`src/rtl/mio_bus_arbiter_if.sv`:
```
// Interface bundle for mio_bus_arbiter: the IF/MEM request ports, the MIO bus and the stall/debug outputs.
// The slave modport is the arbiter's view; master is the view of the pipeline plus the bus fabric.
interface mio_bus_arbiter_if #(
  parameter int ADDR_W = 32,
  parameter int DATA_W = 32
);
  // Handshake: a requester raises *_req with stable address/data and holds it until the
  // matching *_ack pulse, which is high for exactly one cycle. *_rdata is valid only in
  // that ack cycle. On the bus, CPU_MIO marks an access in progress with Addr_out,
  // Data_out and mem_w held stable; the fabric ends it by raising MIO_ready for one cycle.
  logic              if_req;
  logic [ADDR_W-1:0] if_addr;
  logic [DATA_W-1:0] if_rdata;
  logic              if_ack;

  logic              mem_req;
  logic              mem_we;
  logic [ADDR_W-1:0] mem_addr;
  logic [DATA_W-1:0] mem_wdata;
  logic [DATA_W-1:0] mem_rdata;
  logic              mem_ack;

  logic [ADDR_W-1:0] Addr_out;
  logic [DATA_W-1:0] Data_out;
  logic              mem_w;
  logic [DATA_W-1:0] Data_in;
  logic              MIO_ready;
  logic              CPU_MIO;

  logic              stall_if;
  logic              stall_mem;
  logic              bus_err;
  logic [1:0]        fsm_state;

  modport slave (
    input  if_req, if_addr, mem_req, mem_we, mem_addr, mem_wdata, Data_in, MIO_ready,
    output if_rdata, if_ack, mem_rdata, mem_ack, Addr_out, Data_out, mem_w, CPU_MIO,
           stall_if, stall_mem, bus_err, fsm_state
  );

  modport master (
    output if_req, if_addr, mem_req, mem_we, mem_addr, mem_wdata, Data_in, MIO_ready,
    input  if_rdata, if_ack, mem_rdata, mem_ack, Addr_out, Data_out, mem_w, CPU_MIO,
           stall_if, stall_mem, bus_err, fsm_state
  );
endinterface

```
`src/rtl/mio_bus_arbiter.sv`:
```
// MIO bus arbiter: shares one memory/IO port between the IF and MEM pipeline stages.
// Optional bus timeout (bus_err, 0xDEADBEEF read data) is compiled in with `define MIO_TIMEOUT_EN.
module mio_bus_arbiter #(
  parameter int ADDR_W       = 32,
  parameter int DATA_W       = 32,
  parameter int STARVE_LIMIT = 4,
  parameter int TIMEOUT_CYC  = 255
) (
  input  logic             clk,
  input  logic             rst,
  mio_bus_arbiter_if.slave bus
);

  typedef enum logic [1:0] {
    IDLE = 2'd0,
    BUSY = 2'd1,
    DONE = 2'd2
  } state_t;

  typedef enum logic [1:0] {
    OWN_NONE = 2'd0,
    OWN_IF   = 2'd1,
    OWN_MEM  = 2'd2
  } owner_t;

  localparam logic [3:0] STARVE_MAX = 4'(STARVE_LIMIT);

  state_t            state_q, state_d;
  owner_t            owner_q, owner_d;
  logic [3:0]        starve_q, starve_d;

  // The bus output registers double as the latched request for the whole BUSY phase.
  logic              cpu_mio_q, cpu_mio_d;
  logic              mem_w_q, mem_w_d;
  logic [ADDR_W-1:0] addr_out_q, addr_out_d;
  logic [DATA_W-1:0] data_out_q, data_out_d;

  logic [DATA_W-1:0] if_rdata_q, if_rdata_d;
  logic [DATA_W-1:0] mem_rdata_q, mem_rdata_d;
  logic              if_ack_q, if_ack_d;
  logic              mem_ack_q, mem_ack_d;
  logic              if_wins;

`ifdef MIO_TIMEOUT_EN
  localparam logic [7:0]        TMO_LAST = 8'(TIMEOUT_CYC - 1);
  localparam logic [DATA_W-1:0] ERR_WORD = DATA_W'(32'hDEADBEEF);
  logic [7:0] tmo_q, tmo_d;
  logic       bus_err_q, bus_err_d;
`endif

  always_ff @(posedge clk) begin
    if (rst) begin
      state_q     <= IDLE;
      owner_q     <= OWN_NONE;
      starve_q    <= '0;
      cpu_mio_q   <= 1'b0;
      mem_w_q     <= 1'b0;
      addr_out_q  <= '0;
      data_out_q  <= '0;
      if_rdata_q  <= '0;
      mem_rdata_q <= '0;
      if_ack_q    <= 1'b0;
      mem_ack_q   <= 1'b0;
`ifdef MIO_TIMEOUT_EN
      tmo_q       <= '0;
      bus_err_q   <= 1'b0;
`endif
    end else begin
      state_q     <= state_d;
      owner_q     <= owner_d;
      starve_q    <= starve_d;
      cpu_mio_q   <= cpu_mio_d;
      mem_w_q     <= mem_w_d;
      addr_out_q  <= addr_out_d;
      data_out_q  <= data_out_d;
      if_rdata_q  <= if_rdata_d;
      mem_rdata_q <= mem_rdata_d;
      if_ack_q    <= if_ack_d;
      mem_ack_q   <= mem_ack_d;
`ifdef MIO_TIMEOUT_EN
      tmo_q       <= tmo_d;
      bus_err_q   <= bus_err_d;
`endif
    end
  end

  always_comb begin
    state_d     = state_q;
    owner_d     = owner_q;
    starve_d    = starve_q;
    cpu_mio_d   = cpu_mio_q;
    mem_w_d     = mem_w_q;
    addr_out_d  = addr_out_q;
    data_out_d  = data_out_q;
    if_rdata_d  = if_rdata_q;
    mem_rdata_d = mem_rdata_q;
    if_ack_d    = 1'b0;
    mem_ack_d   = 1'b0;
    // IF only overtakes a pending MEM request once MEM has won STARVE_LIMIT times in a row.
    if_wins     = bus.if_req && (!bus.mem_req || (starve_q == STARVE_MAX));
`ifdef MIO_TIMEOUT_EN
    tmo_d       = tmo_q;
    bus_err_d   = 1'b0;
`endif

    unique case (state_q)
      IDLE: begin
        if (bus.if_req || bus.mem_req) begin
          state_d   = BUSY;
          cpu_mio_d = 1'b1;
`ifdef MIO_TIMEOUT_EN
          tmo_d     = '0;
`endif
          if (if_wins) begin
            owner_d    = OWN_IF;
            addr_out_d = bus.if_addr;
            data_out_d = '0;
            mem_w_d    = 1'b0;
            starve_d   = '0;
          end else begin
            owner_d    = OWN_MEM;
            addr_out_d = bus.mem_addr;
            data_out_d = bus.mem_wdata;
            mem_w_d    = bus.mem_we;
            if (!bus.if_req)                starve_d = '0;
            else if (starve_q != STARVE_MAX) starve_d = starve_q + 4'd1;
          end
        end
      end

      BUSY: begin
        if (bus.MIO_ready) begin
          state_d    = DONE;
          cpu_mio_d  = 1'b0;
          mem_w_d    = 1'b0;
          addr_out_d = '0;
          data_out_d = '0;
          if (owner_q == OWN_IF) begin
            if_rdata_d = bus.Data_in;
            if_ack_d   = 1'b1;
          end else begin
            if (!mem_w_q) mem_rdata_d = bus.Data_in;
            mem_ack_d = 1'b1;
          end
        end
`ifdef MIO_TIMEOUT_EN
        else if (tmo_q == TMO_LAST) begin
          state_d    = DONE;
          cpu_mio_d  = 1'b0;
          mem_w_d    = 1'b0;
          addr_out_d = '0;
          data_out_d = '0;
          bus_err_d  = 1'b1;
          if (owner_q == OWN_IF) begin
            if_rdata_d = ERR_WORD;
            if_ack_d   = 1'b1;
          end else begin
            if (!mem_w_q) mem_rdata_d = ERR_WORD;
            mem_ack_d = 1'b1;
          end
        end else begin
          tmo_d = tmo_q + 8'd1;
        end
`endif
      end

      DONE: begin
        state_d = IDLE;
        owner_d = OWN_NONE;
      end

      default: begin
        state_d = IDLE;
        owner_d = OWN_NONE;
      end
    endcase
  end

  assign bus.CPU_MIO   = cpu_mio_q;
  assign bus.mem_w     = mem_w_q;
  assign bus.Addr_out  = addr_out_q;
  assign bus.Data_out  = data_out_q;
  assign bus.if_rdata  = if_rdata_q;
  assign bus.mem_rdata = mem_rdata_q;
  assign bus.if_ack    = if_ack_q;
  assign bus.mem_ack   = mem_ack_q;
  assign bus.stall_if  = bus.if_req & ~if_ack_q;
  assign bus.stall_mem = bus.mem_req & ~mem_ack_q;
  assign bus.fsm_state = state_q;

`ifdef MIO_TIMEOUT_EN
  assign bus.bus_err = bus_err_q;
`else
  assign bus.bus_err = 1'b0;
`endif

endmodule

```
`src/flat_wrapper.sv`:
```
// flat-port wrapper written by rule: the top's interface ports become plain ports
module mio_bus_arbiter_flat 
#(
  parameter int ADDR_W       = 32,
  parameter int DATA_W       = 32,
  parameter int STARVE_LIMIT = 4,
  parameter int TIMEOUT_CYC  = 255
)
  (clk, rst, bus_if_req, bus_if_addr, bus_mem_req, bus_mem_we, bus_mem_addr, bus_mem_wdata, bus_Data_in, bus_MIO_ready, bus_if_rdata, bus_if_ack, bus_mem_rdata, bus_mem_ack, bus_Addr_out, bus_Data_out, bus_mem_w, bus_CPU_MIO, bus_stall_if, bus_stall_mem, bus_bus_err, bus_fsm_state);
  mio_bus_arbiter_if #(.ADDR_W(ADDR_W), .DATA_W(DATA_W)) bus_i ();
  input  logic clk;
  input  logic rst;
  input wire logic [$bits(bus_i.if_req)-1:0] bus_if_req;
  input wire logic [$bits(bus_i.if_addr)-1:0] bus_if_addr;
  input wire logic [$bits(bus_i.mem_req)-1:0] bus_mem_req;
  input wire logic [$bits(bus_i.mem_we)-1:0] bus_mem_we;
  input wire logic [$bits(bus_i.mem_addr)-1:0] bus_mem_addr;
  input wire logic [$bits(bus_i.mem_wdata)-1:0] bus_mem_wdata;
  input wire logic [$bits(bus_i.Data_in)-1:0] bus_Data_in;
  input wire logic [$bits(bus_i.MIO_ready)-1:0] bus_MIO_ready;
  output wire logic [$bits(bus_i.if_rdata)-1:0] bus_if_rdata;
  output wire logic [$bits(bus_i.if_ack)-1:0] bus_if_ack;
  output wire logic [$bits(bus_i.mem_rdata)-1:0] bus_mem_rdata;
  output wire logic [$bits(bus_i.mem_ack)-1:0] bus_mem_ack;
  output wire logic [$bits(bus_i.Addr_out)-1:0] bus_Addr_out;
  output wire logic [$bits(bus_i.Data_out)-1:0] bus_Data_out;
  output wire logic [$bits(bus_i.mem_w)-1:0] bus_mem_w;
  output wire logic [$bits(bus_i.CPU_MIO)-1:0] bus_CPU_MIO;
  output wire logic [$bits(bus_i.stall_if)-1:0] bus_stall_if;
  output wire logic [$bits(bus_i.stall_mem)-1:0] bus_stall_mem;
  output wire logic [$bits(bus_i.bus_err)-1:0] bus_bus_err;
  output wire logic [$bits(bus_i.fsm_state)-1:0] bus_fsm_state;
  assign bus_i.if_req = bus_if_req;
  assign bus_i.if_addr = bus_if_addr;
  assign bus_i.mem_req = bus_mem_req;
  assign bus_i.mem_we = bus_mem_we;
  assign bus_i.mem_addr = bus_mem_addr;
  assign bus_i.mem_wdata = bus_mem_wdata;
  assign bus_i.Data_in = bus_Data_in;
  assign bus_i.MIO_ready = bus_MIO_ready;
  assign bus_if_rdata = bus_i.if_rdata;
  assign bus_if_ack = bus_i.if_ack;
  assign bus_mem_rdata = bus_i.mem_rdata;
  assign bus_mem_ack = bus_i.mem_ack;
  assign bus_Addr_out = bus_i.Addr_out;
  assign bus_Data_out = bus_i.Data_out;
  assign bus_mem_w = bus_i.mem_w;
  assign bus_CPU_MIO = bus_i.CPU_MIO;
  assign bus_stall_if = bus_i.stall_if;
  assign bus_stall_mem = bus_i.stall_mem;
  assign bus_bus_err = bus_i.bus_err;
  assign bus_fsm_state = bus_i.fsm_state;
  mio_bus_arbiter #(.ADDR_W(ADDR_W), .DATA_W(DATA_W), .STARVE_LIMIT(STARVE_LIMIT), .TIMEOUT_CYC(TIMEOUT_CYC)) u_core (.clk(clk), .rst(rst), .bus(bus_i));
endmodule
```
`config.mk`:
```
export PLATFORM = ihp-sg13g2
export DESIGN_NAME = mio_bus_arbiter_flat
export DESIGN_NICKNAME = d
export VERILOG_FILES = /design/src/rtl/mio_bus_arbiter_if.sv /design/src/rtl/mio_bus_arbiter.sv /design/src/flat_wrapper.sv
export SDC_FILE = /design/constraint.sdc
export NUM_CORES = 1
export LEC_CHECK = 0
export BUFFER_PORTS_ARGS = -buffer_cell sg13g2_buf_2
export CORE_UTILIZATION = 45
export DETAILED_ROUTE_END_ITERATION = 12
export PLACE_DENSITY = 0.83
export SYNTH_ARGS = -nofsm -noshare
export SYNTH_HDL_FRONTEND = slang
export SYNTH_SLANG_ARGS = --single-unit
export TNS_END_PERCENT = 1
```
`constraint.sdc`:
```
create_clock -name clk -period 1.9 [get_ports clk]
set_input_delay 0.095 -clock clk [delete_from_list [all_inputs] [get_ports clk]]
set_output_delay 0.095 -clock clk [all_outputs]
set_load 0.005 [all_outputs]
```
# Word level (Yosys, flattened, before mapping)
# Index checks and enable logic that the tools add are counted.
dict set report op_classes {
  addsub 1
  n_eq_ne 7
  mux 24
  bitwise 8
  n_reduce_logical 13
}
# operator n
set op_table {}
lappend op_table {{$mux W32} 5}
lappend op_table {{$pmux W32 S2} 2}
lappend op_table {{$mux W4} 3}
lappend op_table {{$reduce_and A3 Y1} 3}
lappend op_table {{$mux W2} 4}
lappend op_table {{$pmux W2 S2} 2}
lappend op_table {{$mux W1} 6}
lappend op_table {{$not A1 Y1} 6}
lappend op_table {{$add A4 B1 Y4 const B} 1}
lappend op_table {{$eq A2 B1 Y1 const B} 2}
lappend op_table {{$eq A4 B3 Y1 const B} 1}
lappend op_table {{$ne A4 B3 Y1 const B} 1}
lappend op_table {{$pmux W1 S2} 2}
lappend op_table {{$reduce_and A2 Y1} 2}
lappend op_table {{$reduce_and A4 Y1} 1}
lappend op_table {{$ne A3 B1 Y1 const B} 1}
lappend op_table {{$reduce_or A3 Y1} 1}
lappend op_table {{$and A1 B1 Y1} 2}
lappend op_table {{$logic_not A2 Y1} 1}
lappend op_table {{$logic_or A1 B1 Y1} 2}
lappend op_table {{$ne A2 B1 Y1 const B} 1}
lappend op_table {{$ne A2 B2 Y1 const B} 1}
lappend op_table {{$reduce_bool A2 Y1} 1}
lappend op_table {{$logic_and A1 B1 Y1} 1}
lappend op_table {{$logic_not A1 Y1} 1}
dict set report totals {
  regBits 140
  in_bits 134
  wordCells 64
}

# Logic depth before layout (Yosys ltp)
# Gate-level depths: netlist (run 1).
dict set report logic_depth {
  depth_word 6
  mapped_depth 8
  mapped_depth_nobuf 4
}

# Worst setup path before layout (run 1)
# No wires, ideal clock.
dict set report synth_path {
  path_kind {register -> register}
  from {register u_core.state_q[0], in the netlist u_core.bus.fsm_state[0]}
  to {register u_core.mem_rdata_q[10], in the netlist u_core.bus.mem_rdata[10]}
  arrival_ps 929
  required_time_ps 1772
  setup_slack_ps 842
  stages_incl_launch_ff 8
  path_buffers 3
  synth_period_minus_slack_ps 1058
  path_cell_list {dfrbpq_1 > buf_16 > nand3b_1 > buf_4 > nor3_2 > buf_8 > nand2_2 > a21oi_2}
}
dict set report synth_via {
  elab_chain_cells 2
}
# item line_no
set synth_lines {}
lappend synth_lines {{from (decl)} mio_bus_arbiter.sv:28} ;# state_t state_q, state_d;
lappend synth_lines {{from (signal assigned)} mio_bus_arbiter.sv:69} ;# state_q <= state_d;
lappend synth_lines {{$eq A2 B1 Y1} mio_bus_arbiter.sv:106} ;# unique case (state_q)
lappend synth_lines {{$reduce_and A4 Y1 (no line)} n/a}
lappend synth_lines {{to (signal assigned)} mio_bus_arbiter.sv:77} ;# mem_rdata_q <= mem_rdata_d;
lappend synth_lines {{to (decl)} mio_bus_arbiter.sv:39} ;# logic [DATA_W-1:0] mem_rdata_q, mem_rdata_d;
# Every way passes these cells.
# A chain may end at the register's enable or synchronous reset.

# Worst setup path in the final report (run 1)
dict set report layout_path {
  from {register u_core.state_q[0], in the netlist u_core.bus.fsm_state[0]}
  to {register u_core.addr_out_q[29], in the netlist u_core.bus.Addr_out[29]}
}
dict set report layout_via {
  elab_chain_cells 3
  elab_cells_between_ends 7
  cone_classes {eq/ne (3); mux (1); reduce/logical (3)}
}
# item line_no
set layout_lines {}
lappend layout_lines {{$eq A2 B1 Y1 / $logic_not A2 Y1 (equally long branches)} mio_bus_arbiter.sv:106}
lappend layout_lines {{$ne A2 B2 Y1 (no line), or another cell as far along} n/a}
lappend layout_lines {{$reduce_and A3 Y1 (no line)} n/a}
lappend layout_lines {{to (signal assigned)} mio_bus_arbiter.sv:74} ;# addr_out_q <= addr_out_d;
lappend layout_lines {{to (decl)} mio_bus_arbiter.sv:35} ;# logic [ADDR_W-1:0] addr_out_q, addr_out_d;
# Parallel ways exist; a longest one is shown, timed or not.

==> run_results.csv, run 1 <==
group,metric,value,unit
min_path,min_delay_path_depth,4,
clock_tree,clk_pin_slew_worst_paths,0.03,ns
timing,fmax,579,MHz
floorplan,start_util,45.7,%
layout,fillers,1166,
floorplan,fp.dieW,200,um
grt,grt_max_degree,17,
timing,rsz0062_at_grt,"no",
layout,multi_input_area,4510,um2
synth,yosys_warnings,1,
grt,grt_pass1_wl,55000,um
clock_tree,ctsRootBufferMaster,"buf_8",
run,cap_viol_max_count,0,
synth,ys_seq_area_share,56.0,%
clock_tree,cts_tree,"built",
floorplan,well_tap_count,0,
status,status,"complete, but fails checks",
grt,grt_overflow,0,
routing,avgViaCountPerCell,5.72,
synth,syn_area,12200,um2
timing,drv_fanout,1,
min_path,hold_class,"input port to register",
timing,timing.slew.headroom,83.1,%
place,dp_hpwl,25500,um
grt,grt_pass1_vias,7187,
floorplan,coreArea,26800,um2
place,place.gp.congestion,0.566,
timing,finalMaxSlewViolations,0,
clock_tree,clock_latency,0.38,ns
critical_path,critPathKind,"register to register",
power_and_ir_drop,power,0.00863,W
routing,drt_iter0_markers,652,
synth,syn-instance-count,690,
power_and_ir_drop,pwr_density_cell,460,nW/um2
critical_path,startpoint_type,"register",
routing,drt-metal2-wl,19700,um
layout,drive_gt1_share,30.4,%
timing,whs,0.0336,ns
critical_path,reg2regPathDepth,8,
status,violations,"fanout limit",
layout,regArea,6860,um2
layout,final_cell_mix,"buf_2 (276), dfrbpq_1 (140), tiehi (140)",
synth,synthFlopType,"dfrbpq_1",
critical_path,cp_max_fo,8,
floorplan,die_area,40000,um2
critical_path,crit_required,2.15,ns
routing,dr_wl_metal4,2940,um
grt,grt.total_usage,12.3,%
clock_tree,clock_sinks,140,
critical_path,crit_path_end_kind,"register",
routing,post-route-drc-count,0,
grt,antenna_found_initial,0,
timing,period_share,90.9,%
power_and_ir_drop,p_leak,667,nW
timing,finalSetupTns,0,ns
floorplan,fp-row-count,43,
critical_path,cp.arrival,1.97,ns
timing,finalHoldViolCount,0,
clock_tree,numCtsBuffers,49,
power_and_ir_drop,vdd_drop_max,5.88,mV
floorplan,io_pins,271,
timing,worst_slew_pin_slew,0.423,ns
routing,routedWlPerCell,29.5,um
place,numPortBuffers,269,
timing,setup_viol,0,
floorplan,die_y,200,um
routing,wl,37800,um
routing,wl_metal3,15100,um
clock_tree,clock_path_buffers,3,
layout,antenna_cells,0,
synth,avgSynthCellArea,17.7,um2
layout,final_common_cell,"buf_2",
timing,finalCriticalPeriod,1.73,ns
synth,ys_types,33,
routing,ant_nets,0,
synth,ys_seq_elements,140,
layout,layout.nets,1406,
timing,fin_skew,0.0155,ns
routing,drt_first_pass_iters,5,
clock_tree,htreeDepth,5,
layout,syn2layout_area_growth,53.3,%
routing,vias,7328,
## report_power, final
part,total (W),internal [W],switching (W)
sequential,0.00422,0.00416,0.0000526
clock,0.00363,0.00251,0.00112
combinational,0.000784,0.000378,0.000406
total,0.00863,0.00705,0.00158
## cell usage after synthesis, types with 2 or more instances
library cell  instances  share of area, %
buf_4                17               2.0
and2_1                2              0.15
a21o_1                2              0.21
and3_1               32               3.3
nand2_1             134               7.9
a22oi_1              31               2.7
buf_2                21               1.6
buf_1                24               1.4
or2_1                 3              0.22
nor3_1                5              0.37
a21oi_2              31               3.7
a21oi_1             103               7.6
o21ai_1               3              0.22
nand3b_1              2              0.21
nand4_1               4              0.36
inv_1                 3              0.13
nor2b_1               6              0.44
nand3_1              70               5.2
nor2_1                6              0.36
dfrbpq_1            140                56
buf_8                 8               1.5
nand2_2              30               2.7
xor2_1                3              0.36
## worst paths after layout
| kind | start | endpoint | slack [ns] |
|---|---|---|---|
| max | u_core.bus.fsm_state[0]$_SDFFE_PP0P_ | u_core.bus.Addr_out[29]$_SDFFE_PP0P_ | 0.17 |
| min | bus_if_addr[6] | u_core.bus.Addr_out[6]$_SDFFE_PP0P_ | 0.03 |
| min reg2reg | u_core.bus.if_rdata[3]$_SDFFE_PP0P_ | u_core.bus.if_rdata[3]$_SDFFE_PP0P_ | 0.30 |
| max reg2reg | u_core.bus.fsm_state[0]$_SDFFE_PP0P_ | u_core.bus.Addr_out[29]$_SDFFE_PP0P_ | 0.17 |
## critical path, cell delays in order (launching register included)
cell and delay [ns]:
dfrbpq_1 0.19, buf_1 0.13, nor3_1 0.12, or3_1 0.21
buf_2 0.18, buf_1 0.18, a22oi_1 0.11, a21oi_1 0.10
dlygate4sd3_1 0.39
## routing by layer
| metal | track usage [%] | share of wire, % | up-vias |
|---|---|---|---|
| Metal2 | 32.5 | 52 | 3366 |
| Metal5 | 0.0710 | 0.21 | - |
| Metal3 | 17.1 | 40 | 429 |
| Metal1 | - | - | 3525 |
| Metal4 | 1.25 | 7.8 | 8 |
## sequential cells by signal (all words and copies together) (netlist names)
| name | cells |
|---|---|
| u_core.bus.Addr_out | 32 |
| u_core.bus.CPU_MIO | 1 |
| u_core.bus.Data_out | 32 |
| u_core.bus.fsm_state | 2 |
| u_core.bus.if_ack | 1 |
| u_core.bus.if_rdata | 32 |
| u_core.bus.mem_ack | 1 |
| u_core.bus.mem_rdata | 32 |
| u_core.bus.mem_w | 1 |
| u_core.owner_q | 2 |
| u_core.starve_q | 4 |
## layout make-up
class / count / area share [%]
Multi-Input combinational cell: 474 / 24.0
Clock buffer: 49 / 8.02
Inverter: 3 / 0.0870
Sequential cell: 140 / 36.6
Tie cell: 141 / 5.45
Clock inverter: 12 / 0.348
Timing Repair Buffer: 463 / 25.5
## cells by family (layout without fill, tap and decap cells)
logic type / Yosys count / in the layout / synth area share [%]
AOI/OAI and AO/OA: 170 / 170 / 14.5
xor gates and xnor gates: 3 / 3 / 0.356
buffers and inverters: 74 / 527 / 7.04
DFF: 140 / 140 / 56.0
other: 2 / 141 / 0.119
and+or+nand+nor: 301 / 301 / 22.0
## stage by stage
stage	cell area, um2	utilization (%)	instances	setup WS [ns]
finish	18800	70.1	1282	0.173
global route	18800	70.1	1282	0.0723
CTS	18800	70.1	1282	0.240
detailed placement	15500	58.0	1119	0.508
global placement	15500	58.0	1119	0.522
floorplan	13300	-	829	0.842
## what timing repair did
action                                 CTS  global route
setup buffers                            0             0
endpoints found under the hold margin  133             0
resized for setup                        0             0
hold buffers                           102             0
No activity file was read; power rests on OpenSTA's default activity.
==> run 2, diff against run 1 <==
==> constraint.sdc (replaced) <==
create_clock -name clk -period 1.6 [get_ports clk]
set_input_delay 0.08 -clock clk [delete_from_list [all_inputs] [get_ports clk]]
set_output_delay 0.08 -clock clk [all_outputs]
set_load 0.005 [all_outputs]
==> run 2 against run 1 <==
The flow still finishes with violations (fanout limit); non-clock buffer count increased by 18; wire length is 4.3% higher; maximum frequency grew 12%; via count grew 2.9%; critical path type unchanged.
==> run_results.csv, run 2 (synthesis gave the netlist of run 1 again) <==
group,metric,value,unit
status,status,"complete, but fails checks",
status,violations,"fanout limit",
timing,worst_slew_pin_slew,0.408,ns
critical_path,crit_path_end_kind,"register",
run,cap_viol_max_count,0,
clock_tree,clock_path_buffers,3,
timing,rsz0062_at_grt,"no",
layout,regArea,6860,um2
layout,antenna_cells,0,
timing,drv_fanout,1,
critical_path,startpoint_type,"register",
critical_path,cp_max_fo,7,
grt,grt_pass1_wl,57300,um
routing,routedWlPerCell,30.3,um
timing,period_share,96.1,%
timing,finalCriticalPeriod,1.54,ns
clock_tree,clk_pin_slew_worst_paths,0.03,ns
min_path,hold_class,"input port to register",
layout,syn2layout_area_growth,56.0,%
power_and_ir_drop,power_switching,0.00186,W
floorplan,fp-row-count,43,
place,numPortBuffers,269,
power_and_ir_drop,power,0.0103,W
power_and_ir_drop,vdd_drop_max,14.3,mV
place,place.gp.congestion,0.562,
power_and_ir_drop,swShare,18.1,%
timing,finalSetupTns,0,ns
timing,fmax,651,MHz
layout,layout.cells.non_filler,1300,
layout,fin_util,71.3,%
clock_tree,cts_tree,"built",
timing,finalHoldViolCount,0,
place,dp_hpwl,25200,um
layout,fillers,1119,
layout,final_cell_area,19100,um2
floorplan,die_area,40000,um2
floorplan,well_tap_count,0,
timing,timing.slew.headroom,83.7,%
routing,wl,39400,um
grt,grt_max_degree,17,
clock_tree,clock_latency,0.37,ns
place,dpl_cell_area,15600,um2
floorplan,start_util,45.7,%
layout,layout.nets,1424,
critical_path,crit_required,1.85,ns
clock_tree,numCtsBuffers,49,
power_and_ir_drop,pwr_density_cell,538,nW/um2
grt,grt_pass1_vias,7500,
critical_path,reg2regPathDepth,8,
routing,vias,7544,
power_and_ir_drop,combPwrFrac,9.5,%
timing,setup_viol,0,
floorplan,die_y,200,um
routing,drt_first_pass_iters,5,
clock_tree,ctsRootBufferMaster,"buf_8",
power_and_ir_drop,p_leak,661,nW
routing,avgViaCountPerCell,5.80,
layout,final_common_cell,"buf_2",
floorplan,coreArea,26800,um2
layout,final_cell_mix,"buf_2 (287), dfrbpq_1 (140), tiehi (140)",
floorplan,fp.dieW,200,um
routing,post-route-drc-count,0,
power_and_ir_drop,clock_power_share,41.7,%
min_path,min_delay_path_depth,4,
power_and_ir_drop,p_int,0.00841,W
grt,antenna_found_initial,0,
grt,grt_overflow,0,
layout,multi_input_area,4510,um2
power_and_ir_drop,p_seq_share,48.8,%
clock_tree,clock_sinks,140,
place,dp_cells,1122,
clock_tree,cts_setup_buffers,0,
floorplan,io_pins,271,
critical_path,cp.arrival,1.79,ns
critical_path,critPathKind,"register to register",
routing,ant_nets,0,
timing,finalMaxSlewViolations,0,
timing,fin_skew,0.00793,ns
layout,drive_gt1_share,31.3,%
clock_tree,htreeDepth,5,
grt,grt.total_usage,12.7,%
routing,drt_iter0_markers,533,
==> run 2: area by class of cell <==
| type | count | share of cell area (%) |
|---|---|---|
| flip-flops and latches | 140 | 35.9 |
| repair buffers | 481 | 26.8 |
| multi-input cells | 474 | 23.6 |
| clock buffers | 49 | 7.88 |
| tie cells | 141 | 5.36 |
| clock inverters | 12 | 0.342 |
| inverters | 3 | 0.0855 |
==> run 2: per-layer routing <==
metal	GRT usage (%)	wire, um
Metal5	0	8
Metal4	1.40	3400
Metal3	17.7	15800
Metal2	33.7	20200
==> run 2: power by group through the flow <==
stage	Combinational (W)	Clock, W	Sequential, W
2_1_floorplan	0.000409	0	0.00503
3_3_place_gp	0.000721	0	0.00503
3_5_place_dp	0.000730	0	0.00504
4_1_cts	0.000915	0.00429	0.00500
5_1_grt	0.00105	0.00446	0.00502
6_report	0.000980	0.00428	0.00501
==> run 2: path summary, 6_finish.rpt <==
kind,startpoint,endpoint,slack [ns]
worst min-delay path,bus_if_addr[6],u_core.bus.Addr_out[6]$_SDFFE_PP0P_,0.03
worst max-delay path,u_core.bus.fsm_state[0]$_SDFFE_PP0P_,u_core.bus.Addr_out[31]$_SDFFE_PP0P_,0.06
worst max register to register,u_core.bus.fsm_state[0]$_SDFFE_PP0P_,u_core.bus.Addr_out[31]$_SDFFE_PP0P_,0.06
worst min register to register,u_core.bus.Data_out[0]$_SDFFE_PP0P_,u_core.bus.Data_out[0]$_SDFFE_PP0P_,0.30
==> run 2: critical path, stage by stage, from the launching register on <==
cell	delay (ns)
dfrbpq_1	0.21
buf_1	0.14
nor3_1	0.06
or3_2	0.26
buf_8	0.12
buf_1	0.09
nand3_1	0.08
nand3_1	0.08
dlygate4sd3_1	0.39
==> run 2: per-stage QoR <==
| step | worst slack (ns) | hold slack, ns |
|---|---|---|
| 2_1_floorplan | 0.542 | 0.179 |
| 3_3_place_gp | 0.261 | 0.255 |
| 3_5_place_dp | 0.215 | 0.255 |
| 4_1_cts | 0.0753 | 0.000465 |
| 5_1_grt | 0.00206 | 0.0138 |
| 6_report | 0.0629 | 0.0275 |
==> run 2: what timing repair did <==
action,in CTS,in global routing
endpoints found under the hold margin,133,0
hold buffers,117,0
endpoints found under the setup margin,0,6
gates resized for setup,0,4
==> run 3, diff against run 2 <==
--- a/config.mk
+++ b/config.mk
@@ -9,6 +9,7 @@
 export CORE_UTILIZATION = 45
 export DETAILED_ROUTE_END_ITERATION = 12
 export PLACE_DENSITY = 0.83
+export RECOVER_POWER = 100
 export SYNTH_ARGS = -nofsm -noshare
 export SYNTH_HDL_FRONTEND = slang
 export SYNTH_SLANG_ARGS = --single-unit
==> run 3 against run 2 <==
The flow still finishes with violations (fanout limit); core utilization decreased by 1.4 points; global-route usage unchanged; die area unchanged; worst hold slack got worse by 0.0011 ns; critical path type unchanged; critical endpoint is now u_core.bus.Addr_out[23]$_SDFFE_PP0P_; clock power about the same.
==> run_results.csv, run 3 (synthesis gave the netlist of run 1 again) <==
group,metric,value,unit
critical_path,crit_required,1.83,ns
status,status,"complete, but fails checks",
clock_tree,clk_pin_slew_worst_paths,0.02,ns
routing,vias,7551,
floorplan,coreArea,26800,um2
min_path,hold_class,"input port to register",
routing,avgViaCountPerCell,5.81,
grt,grt.total_usage,12.7,%
clock_tree,cts_tree,"built",
grt,grt_pass1_wl,57300,um
floorplan,die_y,200,um
clock_tree,ctsRootBufferMaster,"buf_8",
floorplan,well_tap_count,0,
clock_tree,clock_sinks,140,
timing,fin_skew,0.00793,ns
floorplan,fp.dieW,200,um
critical_path,cp.arrival,1.78,ns
timing,timing.slew.headroom,85.0,%
floorplan,die_area,40000,um2
floorplan,start_util,45.7,%
routing,routedWlPerCell,30.1,um
routing,wl,39100,um
timing,period_share,96.9,%
clock_tree,clock_latency,0.37,ns
timing,rsz0062_at_grt,"no",
routing,drt_iter0_markers,561,
place,dp_hpwl,25200,um
timing,setup_viol,0,
timing,finalHoldViolCount,0,
power_and_ir_drop,p_leak,657,nW
timing,whs,0.0264,ns
power_and_ir_drop,vdd_drop_max,14.4,mV
critical_path,crit_path_end_kind,"register",
timing,finalSetupTns,0,ns
layout,drive_gt1_share,17.7,%
timing,worst_slew_pin_slew,0.376,ns
routing,wl_metal3,15700,um
timing,fmax,645,MHz
critical_path,startpoint_type,"register",
routing,drt_first_pass_iters,5,
clock_tree,htreeDepth,5,
layout,final_common_cell,"buf_1",
timing,drv_fanout,1,
layout,antenna_cells,0,
floorplan,io_pins,271,
layout,layout.nets,1424,
routing,maxUsedRoutingLayer,"Metal5",
clock_tree,cts_setup_buffers,0,
routing,drt-metal2-wl,19800,um
timing,finalCriticalPeriod,1.55,ns
floorplan,fp-row-count,43,
place,numPortBuffers,269,
grt,grt_overflow,0,
critical_path,critPathKind,"register to register",
routing,post-route-drc-count,0,
power_and_ir_drop,pwr_density_cell,547,nW/um2
grt,grt_max_degree,17,
timing,finalMaxSlewViolations,0,
clock_tree,clock_path_buffers,3,
layout,final_cell_mix,"buf_1 (222), nand2_1 (160), buf_2 (140), dfrbpq_1 (140), tiehi (140)",
routing,dr_wl_metal4,3570,um
run,cap_viol_max_count,0,
grt,antenna_found_initial,0,
routing,ant_nets,0,
place,place.gp.congestion,0.562,
clock_tree,numCtsBuffers,49,
critical_path,cp_max_fo,8,
grt,grt_pass1_vias,7500,
layout,syn2layout_area_growth,52.8,%
status,violations,"fanout limit",
run 3: cell count changes in the layout (fill, tap and decap cells not counted):
| cell | delta |
|---|---|
| buf_2 | -147 |
| a21oi_2 | -1 |
| nand2_1 | +26 |
| buf_1 | +149 |
| nand2_2 | -26 |
| a21oi_1 | +1 |
| or3_1 | +1 |
| buf_4 | -2 |
| or3_2 | -1 |
run 3: metal layers:
metal | up-vias | track usage, %
Metal1 | 3562 | -
Metal2 | 3510 | 33.7
Metal3 | 473 | 17.7
Metal4 | 6 | 1.40
Metal5 | - | 0
run 3: where the power goes:
part	total (W)	internal, W	switching, W
combinational	0.000931	0.000443	0.000488
sequential	0.00501	0.00494	0.0000626
clock	0.00429	0.00298	0.00130
run 3: worst paths after layout:
path         cells after the start  slack [ns]                                  from                                   end
max                              7        0.05  u_core.bus.fsm_state[0]$_SDFFE_PP0P_  u_core.bus.Addr_out[23]$_SDFFE_PP0P_
min reg2reg                      2        0.30   u_core.bus.Data_out[0]$_SDFFE_PP0P_   u_core.bus.Data_out[0]$_SDFFE_PP0P_
max reg2reg                      7        0.05  u_core.bus.fsm_state[0]$_SDFFE_PP0P_  u_core.bus.Addr_out[23]$_SDFFE_PP0P_
min                              4        0.03                       bus_if_addr[16]  u_core.bus.Addr_out[16]$_SDFFE_PP0P_
run 3: final cells by class:
class,count,area [um2]
inverter,3,16.3
tie,141,1020
sequential,140,6860
multi-input combinational,474,4410
clock inverter,12,65.3
fill,1236,8050
timing repair buffer,481,4830
clock buffer,49,1500
run 3: critical path, cell delays in order, from the launching register on:
cell	delay [ns]
dfrbpq_1	0.20
buf_1	0.12
nor2_2	0.17
and2_1	0.26
buf_1	0.22
buf_1	0.18
nand3_1	0.14
a21oi_1	0.12
run 3: what timing repair did:
item / CTS / global route
resized for setup: 0 / 4
hold buffers: 117 / 0
endpoints found under the setup margin: 0 / 6
hold endpoints to repair: 133 / 0
run 3: stage by stage:
stage | util, % | instance area, um2 | setup WS (ns) | power [W] | cells
3_3_place_gp | 58.3 | 15600 | 0.261 | 0.00575 | 1122
3_5_place_dp | 58.3 | 15600 | 0.215 | 0.00577 | 1122
6_report | 69.9 | 18700 | 0.0495 | 0.0102 | 1300
4_1_cts | 71.3 | 19100 | 0.0753 | 0.0102 | 1300
2_1_floorplan | - | 13300 | 0.542 | 0.00544 | 829
5_1_grt | 69.9 | 18700 | 0.00263 | 0.0105 | 1300
